This run uses the IHP SG13G2 PDK with a modified .lib file. The gates' delay, capacitance and power values were changed, so the results differ from those of the original IHP SG13G2. The other PDK files (.lef, .gds, wire RC) are unchanged.

**src/rtl/pseudo_reverse_addr_seq.sv**
```systemverilog
// Command-driven (v, pseudo-reverse z, step) address sequencer for the permutation datapath.
// Optional output skid register: define PSEUDO_REVERSE_ADDR_SEQ_OUT_REG_EN.
module pseudo_reverse_addr_seq #(
  parameter int unsigned S = 4,
  parameter int unsigned B = 2,
  localparam int unsigned B_W = $clog2(B),
  localparam int unsigned S_W = $clog2(S),
  localparam int unsigned V_W = S * B_W
) (
  input  logic           clk,
  input  logic           a_rst,
  input  logic           cmd_vld,
  output logic           cmd_rdy,
  input  logic [S_W-1:0] cmd_step_first,
  input  logic [S_W-1:0] cmd_step_last,
  input  logic           abort,
  output logic           out_vld,
  input  logic           out_rdy,
  output logic [V_W-1:0] out_v,
  output logic [V_W-1:0] out_z,
  output logic [S_W-1:0] out_step,
  output logic           out_sol,
  output logic           out_eol,
  output logic           out_last,
  output logic           done,
  output logic           err
);

  // B is a power of two, so B^S-1 is the all-ones index.
  localparam logic [V_W-1:0] V_MAX    = '1;
  localparam logic [S_W-1:0] STEP_MAX = S_W'(S - 1);

  typedef enum logic [1:0] {
    IDLE = 2'd0,
    RUN  = 2'd1,
    DONE = 2'd2
  } state_t;

  typedef struct packed {
    logic [V_W-1:0] v;
    logic [V_W-1:0] z;
    logic [S_W-1:0] step;
    logic           sol;
    logic           eol;
    logic           last;
  } beat_t;

  state_t         state_q, state_d;
  logic [V_W-1:0] cnt_v_q, cnt_v_d;
  logic [S_W-1:0] cnt_step_q, cnt_step_d;
  logic [S_W-1:0] last_step_q, last_step_d;
  logic           gen_done_q, gen_done_d;
  logic           err_q, err_d;
  logic           alive_q;

  logic           cmd_fire_c;
  logic           cmd_legal_c;
  logic [V_W-1:0] gen_z_c;
  beat_t          gen_beat_c;
  logic           gen_vld_c;
  logic           gen_rdy_c;
  logic           gen_fire_c;
  beat_t          head_c;
  logic           head_vld_c;
  logic           out_fire_c;

  // Command side: abort in IDLE masks acceptance; held low until first clock after reset.
  assign cmd_rdy     = (state_q == IDLE) && alive_q && !abort;
  assign cmd_fire_c  = cmd_vld && cmd_rdy;
  assign cmd_legal_c = (cmd_step_first <= cmd_step_last) && (cmd_step_last <= STEP_MAX);

  // Digits below step stay in place; the rest are taken from the top of v downward.
  always_comb begin
    gen_z_c = '0;
    for (int s = 0; s < int'(S); s++) begin
      if (s < int'(cnt_step_q)) begin
        gen_z_c[s*B_W +: B_W] = cnt_v_q[s*B_W +: B_W];
      end else begin
        gen_z_c[s*B_W +: B_W] = cnt_v_q[(int'(S) - 1 - s + int'(cnt_step_q))*B_W +: B_W];
      end
    end
  end

  always_comb begin
    gen_beat_c.v    = cnt_v_q;
    gen_beat_c.z    = gen_z_c;
    gen_beat_c.step = cnt_step_q;
    gen_beat_c.sol  = (cnt_v_q == '0);
    gen_beat_c.eol  = (cnt_v_q == V_MAX);
    gen_beat_c.last = (cnt_v_q == V_MAX) && (cnt_step_q == last_step_q);
  end

  assign gen_vld_c  = (state_q == RUN) && !gen_done_q;
  assign gen_fire_c = gen_vld_c && gen_rdy_c;
  assign out_fire_c = head_vld_c && out_rdy;

`ifdef PSEUDO_REVERSE_ADDR_SEQ_OUT_REG_EN
  logic [1:0] sk_cnt_q, sk_cnt_d;
  logic       sk_wr_q, sk_wr_d;
  logic       sk_rd_q, sk_rd_d;
  beat_t      sk_mem_q [2];
  logic       flush_c;

  // Generator only sees skid occupancy, never out_rdy directly.
  assign flush_c    = abort && (state_q == RUN);
  assign gen_rdy_c  = (sk_cnt_q != 2'd2);
  assign head_vld_c = (sk_cnt_q != 2'd0);
  assign head_c     = sk_mem_q[sk_rd_q];

  always_comb begin
    sk_cnt_d = sk_cnt_q;
    sk_wr_d  = sk_wr_q;
    sk_rd_d  = sk_rd_q;
    if (flush_c) begin
      sk_cnt_d = 2'd0;
      sk_wr_d  = 1'b0;
      sk_rd_d  = 1'b0;
    end else begin
      if (gen_fire_c) sk_wr_d = ~sk_wr_q;
      if (out_fire_c) sk_rd_d = ~sk_rd_q;
      if (gen_fire_c && !out_fire_c) begin
        sk_cnt_d = sk_cnt_q + 2'd1;
      end else if (!gen_fire_c && out_fire_c) begin
        sk_cnt_d = sk_cnt_q - 2'd1;
      end
    end
  end

  always_ff @(posedge clk or posedge a_rst) begin
    if (a_rst) begin
      sk_cnt_q <= 2'd0;
      sk_wr_q  <= 1'b0;
      sk_rd_q  <= 1'b0;
      for (int i = 0; i < 2; i++) sk_mem_q[i] <= '0;
    end else begin
      sk_cnt_q <= sk_cnt_d;
      sk_wr_q  <= sk_wr_d;
      sk_rd_q  <= sk_rd_d;
      if (gen_fire_c && !flush_c) sk_mem_q[sk_wr_q] <= gen_beat_c;
    end
  end
`else
  assign gen_rdy_c  = out_rdy;
  assign head_vld_c = gen_vld_c;
  assign head_c     = gen_beat_c;
`endif

  // Next-state: counters advance per generated beat; FSM leaves RUN when the last beat leaves the block.
  always_comb begin
    state_d     = state_q;
    cnt_v_d     = cnt_v_q;
    cnt_step_d  = cnt_step_q;
    last_step_d = last_step_q;
    gen_done_d  = gen_done_q;
    err_d       = 1'b0;
    case (state_q)
      IDLE: begin
        if (cmd_fire_c) begin
          if (cmd_legal_c) begin
            cnt_v_d     = '0;
            cnt_step_d  = cmd_step_first;
            last_step_d = cmd_step_last;
            gen_done_d  = 1'b0;
            state_d     = RUN;
          end else begin
            err_d = 1'b1;
          end
        end
      end
      RUN: begin
        if (abort) begin
          state_d = IDLE;
        end else begin
          if (gen_fire_c) begin
            if (cnt_v_q == V_MAX) begin
              cnt_v_d = '0;
              if (cnt_step_q == last_step_q) begin
                gen_done_d = 1'b1;
              end else begin
                cnt_step_d = cnt_step_q + S_W'(1);
              end
            end else begin
              cnt_v_d = cnt_v_q + V_W'(1);
            end
          end
          if (out_fire_c && head_c.last) state_d = DONE;
        end
      end
      DONE: begin
        state_d = IDLE;
      end
      default: begin
        state_d = IDLE;
      end
    endcase
  end

  always_ff @(posedge clk or posedge a_rst) begin
    if (a_rst) begin
      state_q     <= IDLE;
      cnt_v_q     <= '0;
      cnt_step_q  <= '0;
      last_step_q <= '0;
      gen_done_q  <= 1'b0;
      err_q       <= 1'b0;
      alive_q     <= 1'b0;
    end else begin
      state_q     <= state_d;
      cnt_v_q     <= cnt_v_d;
      cnt_step_q  <= cnt_step_d;
      last_step_q <= last_step_d;
      gen_done_q  <= gen_done_d;
      err_q       <= err_d;
      alive_q     <= 1'b1;
    end
  end

  // Fields read as zero whenever no beat is offered.
  assign out_vld  = head_vld_c;
  assign out_v    = head_vld_c ? head_c.v    : '0;
  assign out_z    = head_vld_c ? head_c.z    : '0;
  assign out_step = head_vld_c ? head_c.step : '0;
  assign out_sol  = head_vld_c && head_c.sol;
  assign out_eol  = head_vld_c && head_c.eol;
  assign out_last = head_vld_c && head_c.last;
  assign done     = (state_q == DONE);
  assign err      = err_q;

endmodule

```
**config.mk**
```make
export PLATFORM = ihp-sg13g2
export DESIGN_NAME = pseudo_reverse_addr_seq
export DESIGN_NICKNAME = d
export VERILOG_FILES = /design/src/rtl/pseudo_reverse_addr_seq.sv
export SDC_FILE = /design/constraint.sdc
export NUM_CORES = 1
export LEC_CHECK = 0
export ABC_AREA = 1
export BUFFER_PORTS_ARGS = -buffer_cell sg13g2_buf_2
export CORE_AREA = 35 35 98 101
export CTS_BUF_LIST = sg13g2_buf_4
export CTS_CLUSTER_DIAMETER = 40
export DETAILED_ROUTE_END_ITERATION = 10
export DIE_AREA = 0 0 133 136
export LIB_FILES = /design/modified/sg13g2_stdcell_typ_1p20V_25C.lib
export PLACE_DENSITY = 0.61
export SLEW_MARGIN = 30
export SYNTH_ARGS = -nofsm -noshare
export SYNTH_HDL_FRONTEND = slang
export SYNTH_SLANG_ARGS = --single-unit
```
**constraint.sdc**
```tcl
create_clock -name clk -period 1 [get_ports clk]
set_input_delay 0.15 -clock clk [delete_from_list [all_inputs] [get_ports clk]]
set_output_delay 0.15 -clock clk [all_outputs]
set_load 0.05 [all_outputs]
```
**ihp-sg13g2_excerpts/config.mk**
```make
# Excerpt of ihp-sg13g2/config.mk
# The design's config.mk overrides what is set with ?=.
export DONT_USE_CELLS += \
sg13g2_lgcp_1 \
sg13g2_sighold \
sg13g2_slgcp_1 \
sg13g2_dfrbp_2
export IO_PLACER_V ?= Metal2
export IO_PLACER_H ?= Metal3
export MIN_ROUTING_LAYER    ?= Metal2
export MAX_ROUTING_LAYER    ?= Metal5
```
**ihp-sg13g2_excerpts/tech.lef**
```lef
# Excerpt of ihp-sg13g2/lef/sg13g2_tech.lef
LAYER Metal1
  TYPE ROUTING ;
  DIRECTION HORIZONTAL ;
  PITCH 0.42 ;
  WIDTH 0.16 ;
END Metal1
LAYER Metal2
  TYPE ROUTING ;
  DIRECTION VERTICAL ;
  PITCH 0.48 ;
  WIDTH 0.20 ;
END Metal2
LAYER Metal3
  TYPE ROUTING ;
  DIRECTION HORIZONTAL ;
  PITCH 0.42 ;
  WIDTH 0.20 ;
END Metal3
LAYER Metal4
  TYPE ROUTING ;
  DIRECTION VERTICAL ;
  PITCH 0.48 ;
  WIDTH 0.20 ;
END Metal4
LAYER Metal5
  TYPE ROUTING ;
  DIRECTION HORIZONTAL ;
  PITCH 0.42 ;
  WIDTH 0.20 ;
END Metal5
# Excerpt of ihp-sg13g2/lef/sg13g2_stdcell.lef
SITE CoreSite
  CLASS CORE ;
  SIZE 0.48 BY 3.78 ;
END CoreSite
```
**ihp-sg13g2_excerpts/setRC.tcl**
```tcl
# Excerpt of ihp-sg13g2/setRC.tcl
# kohm/um and pF/um, for estimates until the routed wires are extracted.
set_layer_rc -layer Metal2 -resistance 2.53519E-03 -capacitance 1.69121E-04
set_layer_rc -layer Metal3 -resistance 1.54329E-03 -capacitance 1.82832E-04
set_layer_rc -layer Metal4 -resistance 6.31424E-04 -capacitance 1.66454E-04
set_layer_rc -layer Metal5 -resistance 6.84051E-04 -capacitance 8.57431E-05
set_wire_rc -signal -resistance 2.07259E-03 -capacitance 1.73072E-04
set_wire_rc -clock -resistance 2.48603E-03 -capacitance 1.44812E-04
```
**ihp-sg13g2_excerpts/modified/cells.lib**
```liberty
/* Modified .lib (not the original IHP SG13G2 values) */
/* An excerpt, not the whole library; the values are the modified ones that the flow read. It holds,
   for a selection of cell families, the type with the most instances after synthesis of the first
   run. It also covers part of the worst setup path after synthesis of the first run. Delay tables
   are given for some arcs of that path, cut to the rows and columns near its slews and loads.
   Further tables are examples, with their first few index points only. Everything else is left out.
   */
/* /design/modified/sg13g2_stdcell_typ_1p20V_25C.lib (modified) */
library (sg13g2_stdcell_typ_1p20V_25C) {
  delay_model : table_lookup;
  capacitive_load_unit (1,pf);
  leakage_power_unit : "1pW";
  time_unit : "1ns";
  voltage_unit : "1V";
  input_threshold_pct_fall : 50;
  input_threshold_pct_rise : 50;
  nom_voltage : 1.2;
  output_threshold_pct_fall : 50;
  output_threshold_pct_rise : 50;
  slew_lower_threshold_pct_fall : 20;
  slew_lower_threshold_pct_rise : 20;
  slew_upper_threshold_pct_fall : 80;
  slew_upper_threshold_pct_rise : 80;
  power_lut_template (POWER_7x7ds1) {
    variable_1 : input_transition_time;
    variable_2 : total_output_net_capacitance;
  }
  lu_table_template (TIMING_DELAY_7x7ds1) {
    variable_1 : input_net_transition;
    variable_2 : total_output_net_capacitance;
  }
  power_lut_template (passive_POWER_7x1ds1) {
    variable_1 : input_transition_time;
  }
  cell (sg13g2_a21oi_1) {
    area : 9.072;
    cell_leakage_power : 172.86;
    pin (Y) {
      direction : "output";
      function : "!((A1*A2)+B1)";
      timing () {
        related_pin : "A1";
        timing_sense : negative_unate;
        timing_type : combinational;
        cell_rise (TIMING_DELAY_7x7ds1) {
          index_1 ("0.0186, 0.0966, 0.174");
          index_2 ("0.001, 0.0234");
          values ( \
            "0.0525394, 0.200147", \
            "0.0813655, 0.236501", \
            "0.097145, 0.267066" \
          );
        }
      }
    }
    pin (A1) {
      direction : "input";
      capacitance : 0.00280295;
    }
    pin (A2) {
      direction : "input";
      capacitance : 0.00283603;
    }
    pin (B1) {
      direction : "input";
      capacitance : 0.00267681;
    }
  }
  cell (sg13g2_buf_4) {
    area : 14.5152;
    cell_leakage_power : 502.657;
    pin (X) {
      direction : "output";
      function : "A";
      timing () {
        related_pin : "A";
        timing_sense : positive_unate;
        timing_type : combinational;
        cell_fall (TIMING_DELAY_7x7ds1) {
          index_1 ("0.0186, 0.0966");
          index_2 ("0.001, 0.0936, 0.156");
          values ( \
            "0.0686891, 0.139311, 0.178265", \
            "0.10983, 0.181561, 0.220688" \
          );
        }
      }
    }
    pin (A) {
      direction : "input";
      capacitance : 0.00340598;
    }
  }
  cell (sg13g2_dfrbpq_1) {
    area : 48.9888;
    cell_leakage_power : 556.462;
    pin (Q) {
      direction : "output";
      function : "IQ";
      timing () {
        related_pin : "CLK";
        timing_sense : non_unate;
        timing_type : rising_edge;
        cell_fall (TIMING_DELAY_7x7ds1) {
          index_1 ("0.0186, 0.0966, 0.174");
          index_2 ("0.001, 0.0234");
          values ( \
            "0.158914, 0.215392", \
            "0.197651, 0.254259", \
            "0.223692, 0.28027" \
          );
        }
      }
    }
    pin (CLK) {
      direction : "input";
      capacitance : 0.00224344;
      internal_power () {
        rise_power (passive_POWER_7x1ds1) {
          index_1 ("0.0186, 0.0966, 0.174");
          values ( \
            "0.0111573, 0.0107671, 0.0107938" \
          );
        }
      }
    }
    pin (D) {
      direction : "input";
      capacitance : 0.00114989;
    }
    pin (RESET_B) {
      direction : "input";
      capacitance : 0.00412019;
    }
    ff (IQ,IQN) {
      clear : "RESET_B'";
      clocked_on : "CLK";
      next_state : "D";
    }
  }
  cell (sg13g2_inv_1) {
    area : 5.4432;
    cell_leakage_power : 82.5342;
    pin (Y) {
      direction : "output";
      function : "!(A)";
    }
    pin (A) {
      direction : "input";
      capacitance : 0.00232263;
    }
  }
  cell (sg13g2_inv_2) {
    area : 7.2576;
    pin (Y) {
      direction : "output";
      function : "!(A)";
      timing () {
        related_pin : "A";
        timing_sense : negative_unate;
        timing_type : combinational;
        cell_fall (TIMING_DELAY_7x7ds1) {
          index_1 ("0.174, 0.3294, 0.6408");
          index_2 ("0.001, 0.0468, 0.078");
          values ( \
            "0.0481177, 0.169333, 0.219085", \
            "0.0604047, 0.226101, 0.290095", \
            "0.077052, 0.309994, 0.396911" \
          );
        }
      }
    }
    pin (A) {
      direction : "input";
      capacitance : 0.00459665;
    }
  }
  cell (sg13g2_nand2_1) {
    area : 7.2576;
    cell_leakage_power : 169.803;
    pin (Y) {
      direction : "output";
      function : "!(A*B)";
      internal_power () {
        related_pin : "B";
        rise_power (POWER_7x7ds1) {
          index_1 ("0.0186, 0.0966, 0.174");
          index_2 ("0.001, 0.0234, 0.039");
          values ( \
            "0.00136189, 0.00146489, 0.00144766", \
            "0.00125538, 0.00136985, 0.00137348", \
            "0.0013366, 0.0013268, 0.00135271" \
          );
        }
      }
    }
    pin (A) {
      direction : "input";
      capacitance : 0.00291479;
    }
    pin (B) {
      direction : "input";
      capacitance : 0.0030079;
    }
  }
  cell (sg13g2_nand2_2) {
    area : 10.8864;
    pin (Y) {
      direction : "output";
      function : "!(A*B)";
      timing () {
        related_pin : "A";
        timing_sense : negative_unate;
        timing_type : combinational;
        cell_fall (TIMING_DELAY_7x7ds1) {
          index_1 ("0.0186, 0.0966");
          index_2 ("0.001, 0.0468");
          values ( \
            "0.0238727, 0.110499", \
            "0.0418512, 0.146101" \
          );
        }
      }
    }
    pin (A) {
      direction : "input";
      capacitance : 0.00564754;
    }
    pin (B) {
      direction : "input";
      capacitance : 0.00577026;
    }
  }
  cell (sg13g2_nor2_1) {
    area : 7.2576;
    cell_leakage_power : 160.872;
    pin (Y) {
      direction : "output";
      function : "!(A+B)";
      internal_power () {
        related_pin : "B";
        rise_power (POWER_7x7ds1) {
          index_1 ("0.0186, 0.0966, 0.174");
          index_2 ("0.001, 0.0234");
          values ( \
            "0.0021685, 0.0025741", \
            "0.00208752, 0.0023282", \
            "0.00223711, 0.00230673" \
          );
        }
      }
    }
    pin (A) {
      direction : "input";
      capacitance : 0.00209807;
    }
    pin (B) {
      direction : "input";
      capacitance : 0.00201415;
    }
  }
  cell (sg13g2_nor2_2) {
    area : 10.8864;
    pin (Y) {
      direction : "output";
      function : "!(A+B)";
      timing () {
        related_pin : "B";
        timing_sense : negative_unate;
        timing_type : combinational;
        cell_rise (TIMING_DELAY_7x7ds1) {
          index_1 ("0.0186, 0.0966");
          index_2 ("0.039, 0.0648");
          values ( \
            "0.137726, 0.208773", \
            "0.170929, 0.242473" \
          );
        }
      }
    }
    pin (A) {
      direction : "input";
      capacitance : 0.00400429;
    }
    pin (B) {
      direction : "input";
      capacitance : 0.00386698;
    }
  }
  cell (sg13g2_o21ai_1) {
    area : 9.072;
    cell_leakage_power : 176.03;
    pin (Y) {
      direction : "output";
      function : "!((A1+A2)*B1)";
      timing () {
        related_pin : "A1";
        timing_sense : negative_unate;
        timing_type : combinational;
        cell_rise (TIMING_DELAY_7x7ds1) {
          index_1 ("0.0186, 0.0966");
          index_2 ("0.001, 0.0234, 0.039");
          values ( \
            "0.0661731, 0.221391, 0.327674", \
            "0.0943948, 0.253472, 0.360035" \
          );
        }
      }
    }
    pin (A1) {
      direction : "input";
      capacitance : 0.0030344;
    }
    pin (A2) {
      direction : "input";
      capacitance : 0.00300654;
    }
    pin (B1) {
      direction : "input";
      capacitance : 0.00288867;
    }
  }
  cell (sg13g2_tiehi) {
    area : 7.2576;
    cell_leakage_power : 127.165;
    pin (L_HI) {
      direction : "output";
      function : "1";
    }
  }
  cell (sg13g2_xnor2_1) {
    area : 14.5152;
    cell_leakage_power : 440.173;
    pin (Y) {
      direction : "output";
      function : "!(A^B)";
      timing () {
        related_pin : "A";
        timing_sense : non_unate;
        timing_type : combinational;
        cell_rise (TIMING_DELAY_7x7ds1) {
          index_1 ("0.0186, 0.0966, 0.174");
          index_2 ("0.001, 0.0234");
          values ( \
            "0.0522203, 0.178958", \
            "0.0786603, 0.20984", \
            "0.0950853, 0.236512" \
          );
        }
      }
    }
    pin (A) {
      direction : "input";
      capacitance : 0.00393525;
    }
    pin (B) {
      direction : "input";
      capacitance : 0.00356182;
    }
  }
}
```
# results with the modified .lib
# == Use of the excerpt's cells after synthesis of the first run ==
# synth_cell_usage
cell_type,count,area_um2
nand2_1,29,210.5
nor2_1,23,166.9
inv_1,18,98.0
dfrbpq_1,13,636.9
o21ai_1,9,81.6
nand2_2,3,32.7
a21oi_1,3,27.2
inv_2,3,21.8
xnor2_1,2,29.0
buf_4,1,14.5
nor2_2,1,10.9
tiehi,1,7.3
other types (10),23,232.2
all cells,129,1569.4

# == Slew, load and delay along the worst setup path after synthesis of the first run ==
# Ideal clock, no wire load.
# synth_launch
path_kind,register to output
launch_clock_arrival_ns,0.0000
# synth_path_arcs
cell_type,pins,edges,input_transition_ns,load_cap_pF,cell_delay_ns,t_out_ns
dfrbpq_1,CLK to Q,rise to fall,0.0000,0.0088,0.1692,0.1692
inv_2,A to Y,fall to rise,0.0378,0.0078,0.0365,0.2057
nand2_2,A to Y,rise to fall,0.0301,0.0203,0.0642,0.2699
nor2_2,B to Y,fall to rise,0.0632,0.0637,0.2251,0.4950
inv_2,A to Y,rise to fall,0.2624,0.0073,0.0754,0.5704
buf_4,A to X,fall to fall,0.0584,0.0215,0.1054,0.6758
nor4_1,D to Y,fall to rise,0.0358,0.0500,0.6262,1.3021
# synth_capture
arrival_time_ns,1.3021
required_time_ns,0.8500
path_slack_ns,-0.4521

# results with the modified .lib
==> results.cfg, run 1 <==
[floorplanning]
die_area_sq_um = 18100
floorplan.die.height_microns = 136
n_tap_cell = 0
ios = 26
floorplan.die.width_microns = 133
floorplan.initialDensity_pct = 41.3
num_rows = 16
floorplan.core_area_sq_um = 3800

[global_routing]
first_global_vias = 944
grt_pass1_wl_mm = 5.80
globalRouteOverflowTotal = 0
gr-usage-all-layers_pct = 2.87
antenna_found_initial = 0
grt_start_max_net_pins = 9

[synthesis]
synth_area_sq_um = 1570
ys_seq_elements = 13
dominantRegCellSynth = sg13g2_dfrbpq_1
synth_area_leader_cell = sg13g2_dfrbpq_1
synth_instances = 129
post-synth-top-area-fraction_pct = 40.6
postSynthNetCount = 138
syn_area_per_cell_sq_um = 12.2
synth_cell_type_count = 22
synth.area.top_cells = sg13g2_dfrbpq_1, sg13g2_nand2_1, sg13g2_nor2_1, sg13g2_inv_1, sg13g2_o21ai_1
post-synth-top-count-cell = sg13g2_nand2_1
share_of_synthesized_area_occupied_by_flip_flops_and_latches_pct = 40.6
synth_commonest_cells = sg13g2_nand2_1, sg13g2_nor2_1, sg13g2_inv_1, sg13g2_dfrbpq_1, sg13g2_o21ai_1
synth-warning-count = 1

[cells_and_area]
finalInstanceArea_sq_um = 2430
area_growth_syn_to_layout_pct = 54.7
ratio_of_cells_with_drive_above_1_in_the_final_layout_pct = 38.7
layout.core_utilization_pct = 63.8
net_total_in_the_final_layout = 196
n_antenna_cell = 0

[drt]
drt_pass1_iterations = 4
route.antenna.remaining_nets = 0
routedWlPerCell_microns = 22.4
detail_route.wirelength_mm = 4.17
drcViolationCount = 0
via_per_inst = 5.08
dr.first_iter.drc_count = 23
detailroute.via_count = 945

[worst_setup_path]
cp.arrival_ps = 930
criticalPathCategory = reg2out
crit-reg2reg-launch = state_q[1]$_DFFE_PP0P_
ff2ff_path_depth = 8
rrSetupSlack_ps = 50
crit_required_ps = 850
crit_path_start = state_q[1]$_DFFE_PP0P_
crit_path_max_fanout = 7
timing.critical_path.to_type = primary output
crit_path_end = out_z[3]
worst_setup_path_start_kind = flip-flop
r2r-end = last_step_q[0]$_DFFE_PP0P_

[pwr]
power_leakage_nw = 207
power.density_cell_area_nw_per_um2 = 656
peakVddDrop_uv = 11800

[clock_tree]
htree_num_levels = 1
clockBufferDepth = 2
insertion_delay_ps = 190
clk_pin_slew_worst_paths_ps = 50
cts-root-buf = sg13g2_buf_4
cts_num_sinks = 13
cts_tree = done
cts_inserted_buffers = 3

[timing]
timing.slew.headroom_pct = 91.7
finalHoldViolCount = 0
layout_setup_ws_ps = -79.6
setup_tns_ps = -570
worstMarginPinSlew_ps = 207
timing.final.crit_share_pct = 108
clock_period_minus_worst_slack_ps = 1080
timing.final.max_slew_violations = 0
setup_skew_ps = 4.15
rsz0062_at_grt = yes
maxClockFrequency_ghz = 0.926
finalSetupViolations = 13
drv_fanout = 0

[worst_hold_path]
min_delay_path_depth = 3
hold_path_startpoint = cmd_step_last[0]
timing.hold.worst.class = in2reg

[run]
maxCapViolations = 0

[status]
violations = negative setup slack
status = finished, violations left

[placed_design]
post-dp-hpwl_mm = 3.07
gp_congestion = 0.486
numPortBuffers = 25
pre_cts_ws_ps = 25.9
postPlaceCellArea_sq_um = 1880
==> cell families after synthesis <==
family | Yosys count | share of synthesized area (%)
compound gates | 15 | 9.13
xor+xnor | 4 | 3.70
buf+inv | 23 | 9.13
flops | 13 | 40.6
other cells | 1 | 0.462
simple gates | 73 | 37.0
==> report_power, final <==
group | switching (mW) | internal [mW] | total, mW
logic | 0.313 | 0.220 | 0.533
clock network | 0.0932 | 0.0882 | 0.182
registers | 0.0547 | 0.824 | 0.879
total | 0.461 | 1.13 | 1.59
==> how the worst min path moves through the flow <==
stage / end
detailed placement: gen_done_q$_DFFE_PP0P_
CTS: last_step_q[0]$_DFFE_PP0P_
global placement: state_q[1]$_DFFE_PP0P_
global route: last_step_q[0]$_DFFE_PP0P_
finish: last_step_q[0]$_DFFE_PP0P_
floorplan: state_q[0]$_DFFE_PP0P_
==> state kept, by name, summed over array words and instances (netlist names) <==
| signal | flops |
|---|---|
| cnt_v_q | 4 |
| cnt_step_q | 2 |
| last_step_q | 2 |
| state_q | 2 |
| alive_q | 1 |
| err | 1 |
| gen_done_q | 1 |
==> what timing repair did <==
action,CTS,global route
gates resized for setup,45,22
pin swaps,4,7
setup endpoints to repair,13,14
setup buffers,8,13
hold buffers,0,0
==> cells in the final DEF (no fill, tap or decap), types with 3 or more instances in the layout <==
cell	instances
sg13g2_dfrbpq_2	4
sg13g2_inv_1	16
sg13g2_dfrbpq_1	9
sg13g2_o21ai_1	9
sg13g2_nor2_1	10
sg13g2_buf_8	18
sg13g2_nor2b_1	5
sg13g2_nor2_2	14
sg13g2_buf_4	3
sg13g2_buf_2	15
sg13g2_a21oi_2	3
sg13g2_nand3_1	5
sg13g2_nand2_1	25
sg13g2_buf_1	22
sg13g2_inv_2	5
sg13g2_nand2_2	7
sg13g2_nor3_1	3
==> worst max-delay path: stages, from the launching register on <==
cell and delay [ps]:
sg13g2_dfrbpq_1 190, sg13g2_inv_2 40, sg13g2_nand2_2 40, sg13g2_nor2_2 90, sg13g2_inv_4 80, sg13g2_nor2_2 70, sg13g2_nand2_1 50, sg13g2_o21ai_1 60
sg13g2_buf_8 140
==> metal layers <==
layer   share of wire [%]  wire length, microns  GRT usage (%)
Metal5                  0                     0              0
Metal4                1.2                    49              0
Metal3                 40                  1690           4.75
Metal2                 58                  2430           7.00
==> layout make-up <==
| type | count | area (sq um) |
|---|---|---|
| multi-input cells | 92 | 878 |
| flip-flops and latches | 13 | 644 |
| clock inverters | 1 | 5.44 |
| inverters | 21 | 129 |
| tie cells | 1 | 7.26 |
| clock buffers | 3 | 43.5 |
| fillers | 200 | 1380 |
| repair buffers | 55 | 720 |
==> per-stage QoR <==
step / std cells / total power, mW / hold WS [ps]
floorplan: 129 / 1.11 / 268
global placement: 163 / 1.22 / 297
detailed placement: 163 / 1.23 / 291
CTS: 175 / 1.50 / 159
global route: 186 / 1.67 / 161
finish: 186 / 1.59 / 161
Note: power is estimated with default switching activity, not from simulation.
==> run 2, diff against run 1 <==
clock period = 1.2 ns   (was 1 ns; I/O delays follow)
# results with the modified .lib
==> run 2 against run 1 <==
Effect of this change: the flow now finishes without violations; cell count is 12% lower; clock skew is 1.6 ps lower; largest power group unchanged; sequential power is 16% lower; sequential cell count did not move; critical path depth decreased by 2; global-route usage is 0.25 points lower; count of clock-buffer cells in the layout is the same; sequential share of layout area rose by 5.0 points; largest cell class unchanged.
==> results.cfg, run 2 (synthesis gave the netlist of run 1 again) <==
[floorplanning]
ios = 26
n_tap_cell = 0
floorplan.die.height_microns = 136
floorplan.core_area_sq_um = 3800
floorplan.initialDensity_pct = 41.3
die_area_sq_um = 18100
num_rows = 16
floorplan.die.width_microns = 133

[pwr]
peakVddDrop_uv = 2980
p_sw_mw = 0.325
power_leakage_nw = 245
internal_power_mw = 0.860
power.density_cell_area_nw_per_um2 = 583
seq_power_share_pct = 62.2
power.combinational.fraction_pct = 24.9
power.clock.fraction_pct = 12.9
p_sw_share_pct = 27.4

[timing]
clock_period_minus_worst_slack_ps = 1160
drv_fanout = 0
timing.final.crit_share_pct = 96.6
rsz0062_at_grt = yes
finalSetupViolations = 0
setup_skew_ps = 2.52
timing.slew.headroom_pct = 93.4
timing.final.max_slew_violations = 0
finalHoldViolCount = 0
worstMarginPinSlew_ps = 165
maxClockFrequency_ghz = 0.863

[cells_and_area]
layout_commonest_cell = sg13g2_nand2_1
ratio_of_cells_with_drive_above_1_in_the_final_layout_pct = 28.8
fillerInstances = 238
area_growth_syn_to_layout_pct = 29.6
net_total_in_the_final_layout = 173
layout_common_cells = sg13g2_nand2_1, sg13g2_nor2_1, sg13g2_inv_1, sg13g2_buf_2, sg13g2_dfrbpq_1
layout.core_utilization_pct = 53.5
n_antenna_cell = 0
largest_register_ff_count = 4
registers.top_by_ff_count = cnt_v_q
finalInstanceArea_sq_um = 2030

[worst_setup_path]
cp_cell_sequence = buf_1 > xor2_1 > nor2_1 > nand2_1 > nor2_1 > buf_8
crit_path_max_fanout = 8
criticalPathCategory = reg2out
path_common_cell = sg13g2_nor2_1
critPathSlowestCell = sg13g2_dfrbpq_2
crit_required_ps = 1020
crit_path_max_incr_delay_ps = 230
cp.arrival_ps = 980
worst_setup_path_start_kind = flip-flop
timing.critical_path.to_type = primary output

[clock_tree]
ctsHoldBuffers = 0
cts_tree = done
cts_inserted_buffers = 3
cts-root-buf = sg13g2_buf_4
htree_num_levels = 1
clk_pin_slew_worst_paths_ps = 50
insertion_delay_ps = 190
clockBufferDepth = 2
cts_num_sinks = 13

[drt]
drt_pass1_iterations = 4
detail_route.wirelength_mm = 3.62
drcViolationCount = 0
detailroute.via_count = 855
routedWlPerCell_microns = 22.2
metal2Wirelength_mm = 2.02
dr.first_iter.drc_count = 36
route.antenna.remaining_nets = 0
via_per_inst = 5.25
metal4RoutedLength_microns = 50
metal3_layer_wire_length_in_the_routed_design_mm = 1.55

[global_routing]
antenna_found_initial = 0
gr-usage-all-layers_pct = 2.62
grt_pass1_wl_mm = 5.13
globalRouteOverflowTotal = 0
grt_start_max_net_pins = 9
first_global_vias = 824

[placed_design]
postPlaceCellArea_sq_um = 1820
post-dp-hpwl_mm = 3.00
gp_congestion = 0.488
numPortBuffers = 25

[worst_hold_path]
timing.hold.worst.class = in2reg

[status]
status = complete, no violations

[run]
maxCapViolations = 0
[run 2: through the flow]
| step | setup TNS (ps) | hold slack, ps | total power, mW | instances | worst slack, ps |
|---|---|---|---|---|---|
| 2_1_floorplan | -128 | 275 | 0.923 | 129 | -68.9 |
| 3_3_place_gp | 0 | 295 | 1.01 | 156 | 113 |
| 3_5_place_dp | 0 | 293 | 1.01 | 156 | 116 |
| 4_1_cts | 0 | 180 | 1.16 | 163 | 0.619 |
| 5_1_grt | -24.5 | 195 | 1.23 | 163 | -24.5 |
| 6_report | 0 | 184 | 1.19 | 163 | 40.9 |
[run 2: timing repair]
action                                  4_1_cts  5_1_grt
setup buffers                                 3        0
endpoints found under the setup margin       10       10
pin swaps                                     1        1
gates resized for setup                      10       16
[run 2: worst paths after layout]
kind,from,to,slack [ps],cells after the start
max in group asynchronous,a_rst,last_step_q[1]$_DFFE_PP0P_,680,3
worst max register to register,state_q[1]$_DFFE_PP0P_,cnt_step_q[0]$_DFFE_PP0P_,150,10
worst min register to register,gen_done_q$_DFFE_PP0P_,gen_done_q$_DFFE_PP0P_,300,2
min in group asynchronous,a_rst,cnt_step_q[1]$_DFFE_PP0P_,330,2
worst max-delay path,cnt_step_q[0]$_DFFE_PP0P_,out_last,40,6
worst min-delay path,cmd_step_last[0],last_step_q[0]$_DFFE_PP0P_,180,3
[run 2: cell type report]
cell class	instances	area, sq um	area share (%)
Timing Repair Buffer	32	399	19.6
Sequential cell	13	640	31.5
Tie cell	1	7.26	0.357
Multi-Input combinational cell	92	815	40.1
Clock buffer	3	43.5	2.14
Clock inverter	1	5.44	0.268
Inverter	21	123	6.07
[run 2: power by group through the flow]
stage	combinational (mW)	sequential (mW)	clock [mW]
detailed placement	0.269	0.736	0
finish	0.295	0.738	0.153
global route	0.326	0.743	0.166
global placement	0.272	0.735	0
CTS	0.282	0.727	0.155
floorplan	0.211	0.712	0
[run 2: worst max-delay path, delay by kind of cell, from the launching register on]
kind                   cells  cell delay (ps)
flip-flops                 1              230
XOR/XNOR                   1              100
AND/OR/NAND/NOR            3              220
buffers and inverters      2              230
[run 2: per-layer routing]
metal	share of wire, %	track usage, %
Metal5	0	0
Metal3	43	4.34
Metal2	56	6.36
Metal4	1.4	0
==> run 3, diff against run 2 <==
clock period = 1.4 ns   (was 1.2 ns; I/O delays follow)
# results with the modified .lib
==> run 3 against run 2 <==
Effect of this change: sequential share of layout area rose by 2.0 points; combinational power is 18% lower; non-clock buffer count fell by 2; largest cell class unchanged; register-to-register slack gained 290 ps; global-route usage increased by 0.11 points; clock skew grew 6.4 ps; highest routed layer unchanged.
==> results.cfg, run 3 (synthesis gave the netlist of run 1 again) <==
[clock_tree]
insertion_delay_ps = 190
htree_num_levels = 1
cts_num_sinks = 13
clk_pin_slew_worst_paths_ps = 60
clockBufferDepth = 2
ctsHoldBuffers = 0
cts_tree = done
cts_inserted_buffers = 3
cts-root-buf = sg13g2_buf_4

[cells_and_area]
ratio_of_cells_with_drive_above_1_in_the_final_layout_pct = 23.0
n_antenna_cell = 0
layout_commonest_cell = sg13g2_nand2_1
area_growth_syn_to_layout_pct = 21.2
registers.top_by_ff_count = cnt_v_q
net_total_in_the_final_layout = 171
register_area_sq_um = 637
fillerInstances = 253
multi_input_area_sq_um = 797
largest_register_ff_count = 4
layout_common_cells = sg13g2_nand2_1, sg13g2_buf_2, sg13g2_nor2_1, sg13g2_inv_1, sg13g2_dfrbpq_1
layout.core_utilization_pct = 50.0

[worst_setup_path]
worst_path_dominant_cell_family = buffers and inverters
cp_cell_sequence = buf_1 > inv_1 > nor2_1 > a22oi_1 > o21ai_1 > buf_8
crit_required_ps = 1190
crit_path_max_fanout = 6
worst_setup_path_start_kind = flip-flop
timing.critical_path.to_type = primary output
crit_path_max_incr_delay_ps = 250
critPathSlowestCell = sg13g2_dfrbpq_1
criticalPathCategory = reg2out
cp.arrival_ps = 1110
cp.buffers_inverters = 3

[floorplanning]
floorplan.core_area_sq_um = 3800
floorplan.initialDensity_pct = 41.3
floorplan.die.height_microns = 136
floorplan.die.width_microns = 133
n_tap_cell = 0
num_rows = 16
ios = 26
die_area_sq_um = 18100

[pwr]
power.density_cell_area_nw_per_um2 = 526
p_sw_share_pct = 27.7
internal_power_mw = 0.723
power.clock.fraction_pct = 13.8
power.combinational.fraction_pct = 24.2
peakVddDrop_uv = 8190
seq_power_share_pct = 62.1
p_sw_mw = 0.277
power_leakage_nw = 253

[timing]
setup_tns_ps = 0
drv_fanout = 0
finalHoldViolCount = 0
timing.slew.headroom_pct = 91.1
maxClockFrequency_ghz = 0.760
finalSetupViolations = 0
worstMarginPinSlew_ps = 223
timing.final.max_slew_violations = 0
setup_skew_ps = 8.92
clock_period_minus_worst_slack_ps = 1320
timing.final.crit_share_pct = 93.9
rsz0062_at_grt = no

[drt]
drt_pass1_iterations = 4
dr.first_iter.drc_count = 37
drcViolationCount = 0
routedWlPerCell_microns = 22.6
detailroute.via_count = 855
via_per_inst = 5.31
detail_route.wirelength_mm = 3.64
route.antenna.remaining_nets = 0

[worst_hold_path]
timing.hold.worst.class = in2reg

[global_routing]
antenna_found_initial = 0
grt_pass1_wl_mm = 5.29
globalRouteOverflowTotal = 0
grt_start_max_net_pins = 9
first_global_vias = 846
gr-usage-all-layers_pct = 2.72

[placed_design]
post-dp-hpwl_mm = 3.15
numPortBuffers = 25
gp_congestion = 0.492

[run]
maxCapViolations = 0

[status]
status = complete, no violations
-- run 3: changes by cell type in the layout (fill, tap and decap cells not counted), moves of 2 or more --
cell,delta
sg13g2_inv_2,-2
sg13g2_dfrbpq_1,+2
sg13g2_nor2_1,+3
sg13g2_buf_4,-3
sg13g2_buf_2,+6
sg13g2_dfrbpq_2,-2
sg13g2_nor2_2,-3
sg13g2_buf_8,-5
sg13g2_inv_1,+2
-- run 3: worst paths after layout --
| check | startpoint | slack [ps] | endpoint | depth (start not counted) |
|---|---|---|---|---|
| worst max-delay path | cnt_step_q[0]$_DFFE_PP0P_ | 80 | out_z[3] | 6 |
| worst min-delay path | cmd_step_last[0] | 220 | last_step_q[0]$_DFFE_PP0P_ | 3 |
| worst max register to register | cnt_v_q[3]$_DFFE_PP0P_ | 440 | state_q[1]$_DFFE_PP0P_ | 6 |
| worst min register to register | gen_done_q$_DFFE_PP0P_ | 310 | gen_done_q$_DFFE_PP0P_ | 2 |
| max in group asynchronous | a_rst | 720 | alive_q$_DFF_PP0_ | 3 |
| min in group asynchronous | a_rst | 410 | cnt_step_q[0]$_DFFE_PP0P_ | 2 |
-- run 3: per-stage QoR --
step / setup WS (ps) / instances / hold WS [ps] / area [sq um] / power, mW
finish: 84.7 / 161 / 216 / 1900 / 1.00
global route: 1.88 / 161 / 222 / 1900 / 1.05
CTS: 25.7 / 160 / 214 / 1870 / 0.996
detailed placement: 244 / 156 / 301 / 1820 / 0.864
global placement: 302 / 156 / 298 / 1820 / 0.860
floorplan: 94.7 / 129 / 275 / 1580 / 0.791
-- run 3: what timing repair did --
item                       4_1_cts  5_1_grt
setup endpoints to repair        0        3
resized for setup                0        4
setup buffers                    0        1
-- run 3: worst register-to-register path, stage delays in order, from the launching register on --
cell,delay [ps]
sg13g2_dfrbpq_1,240
sg13g2_inv_1,110
sg13g2_nor3_1,170
sg13g2_nand2_1,100
sg13g2_nor3_1,120
sg13g2_nor2_1,50
sg13g2_nor2b_1,50
-- run 3: layout make-up --
cell class	count	share of cell area (%)
tie	1	0.382
clock inverter	1	0.286
timing repair buffer	30	15.4
sequential	13	33.5
multi-input combinational	92	41.9
clock buffer	3	2.29
inverter	21	6.30
-- run 3: routing by layer --
layer,track usage (%),wire length (microns)
Metal5,0,0
Metal4,0,18
Metal3,4.65,1660
Metal2,6.44,1960
-- run 3: power groups by stage --
stage	sequential [mW]	combinational (mW)	clock [mW]
6_report	0.621	0.242	0.138
5_1_grt	0.626	0.269	0.151
4_1_cts	0.620	0.237	0.139
3_5_place_dp	0.628	0.236	0
3_3_place_gp	0.628	0.232	0
2_1_floorplan	0.611	0.181	0
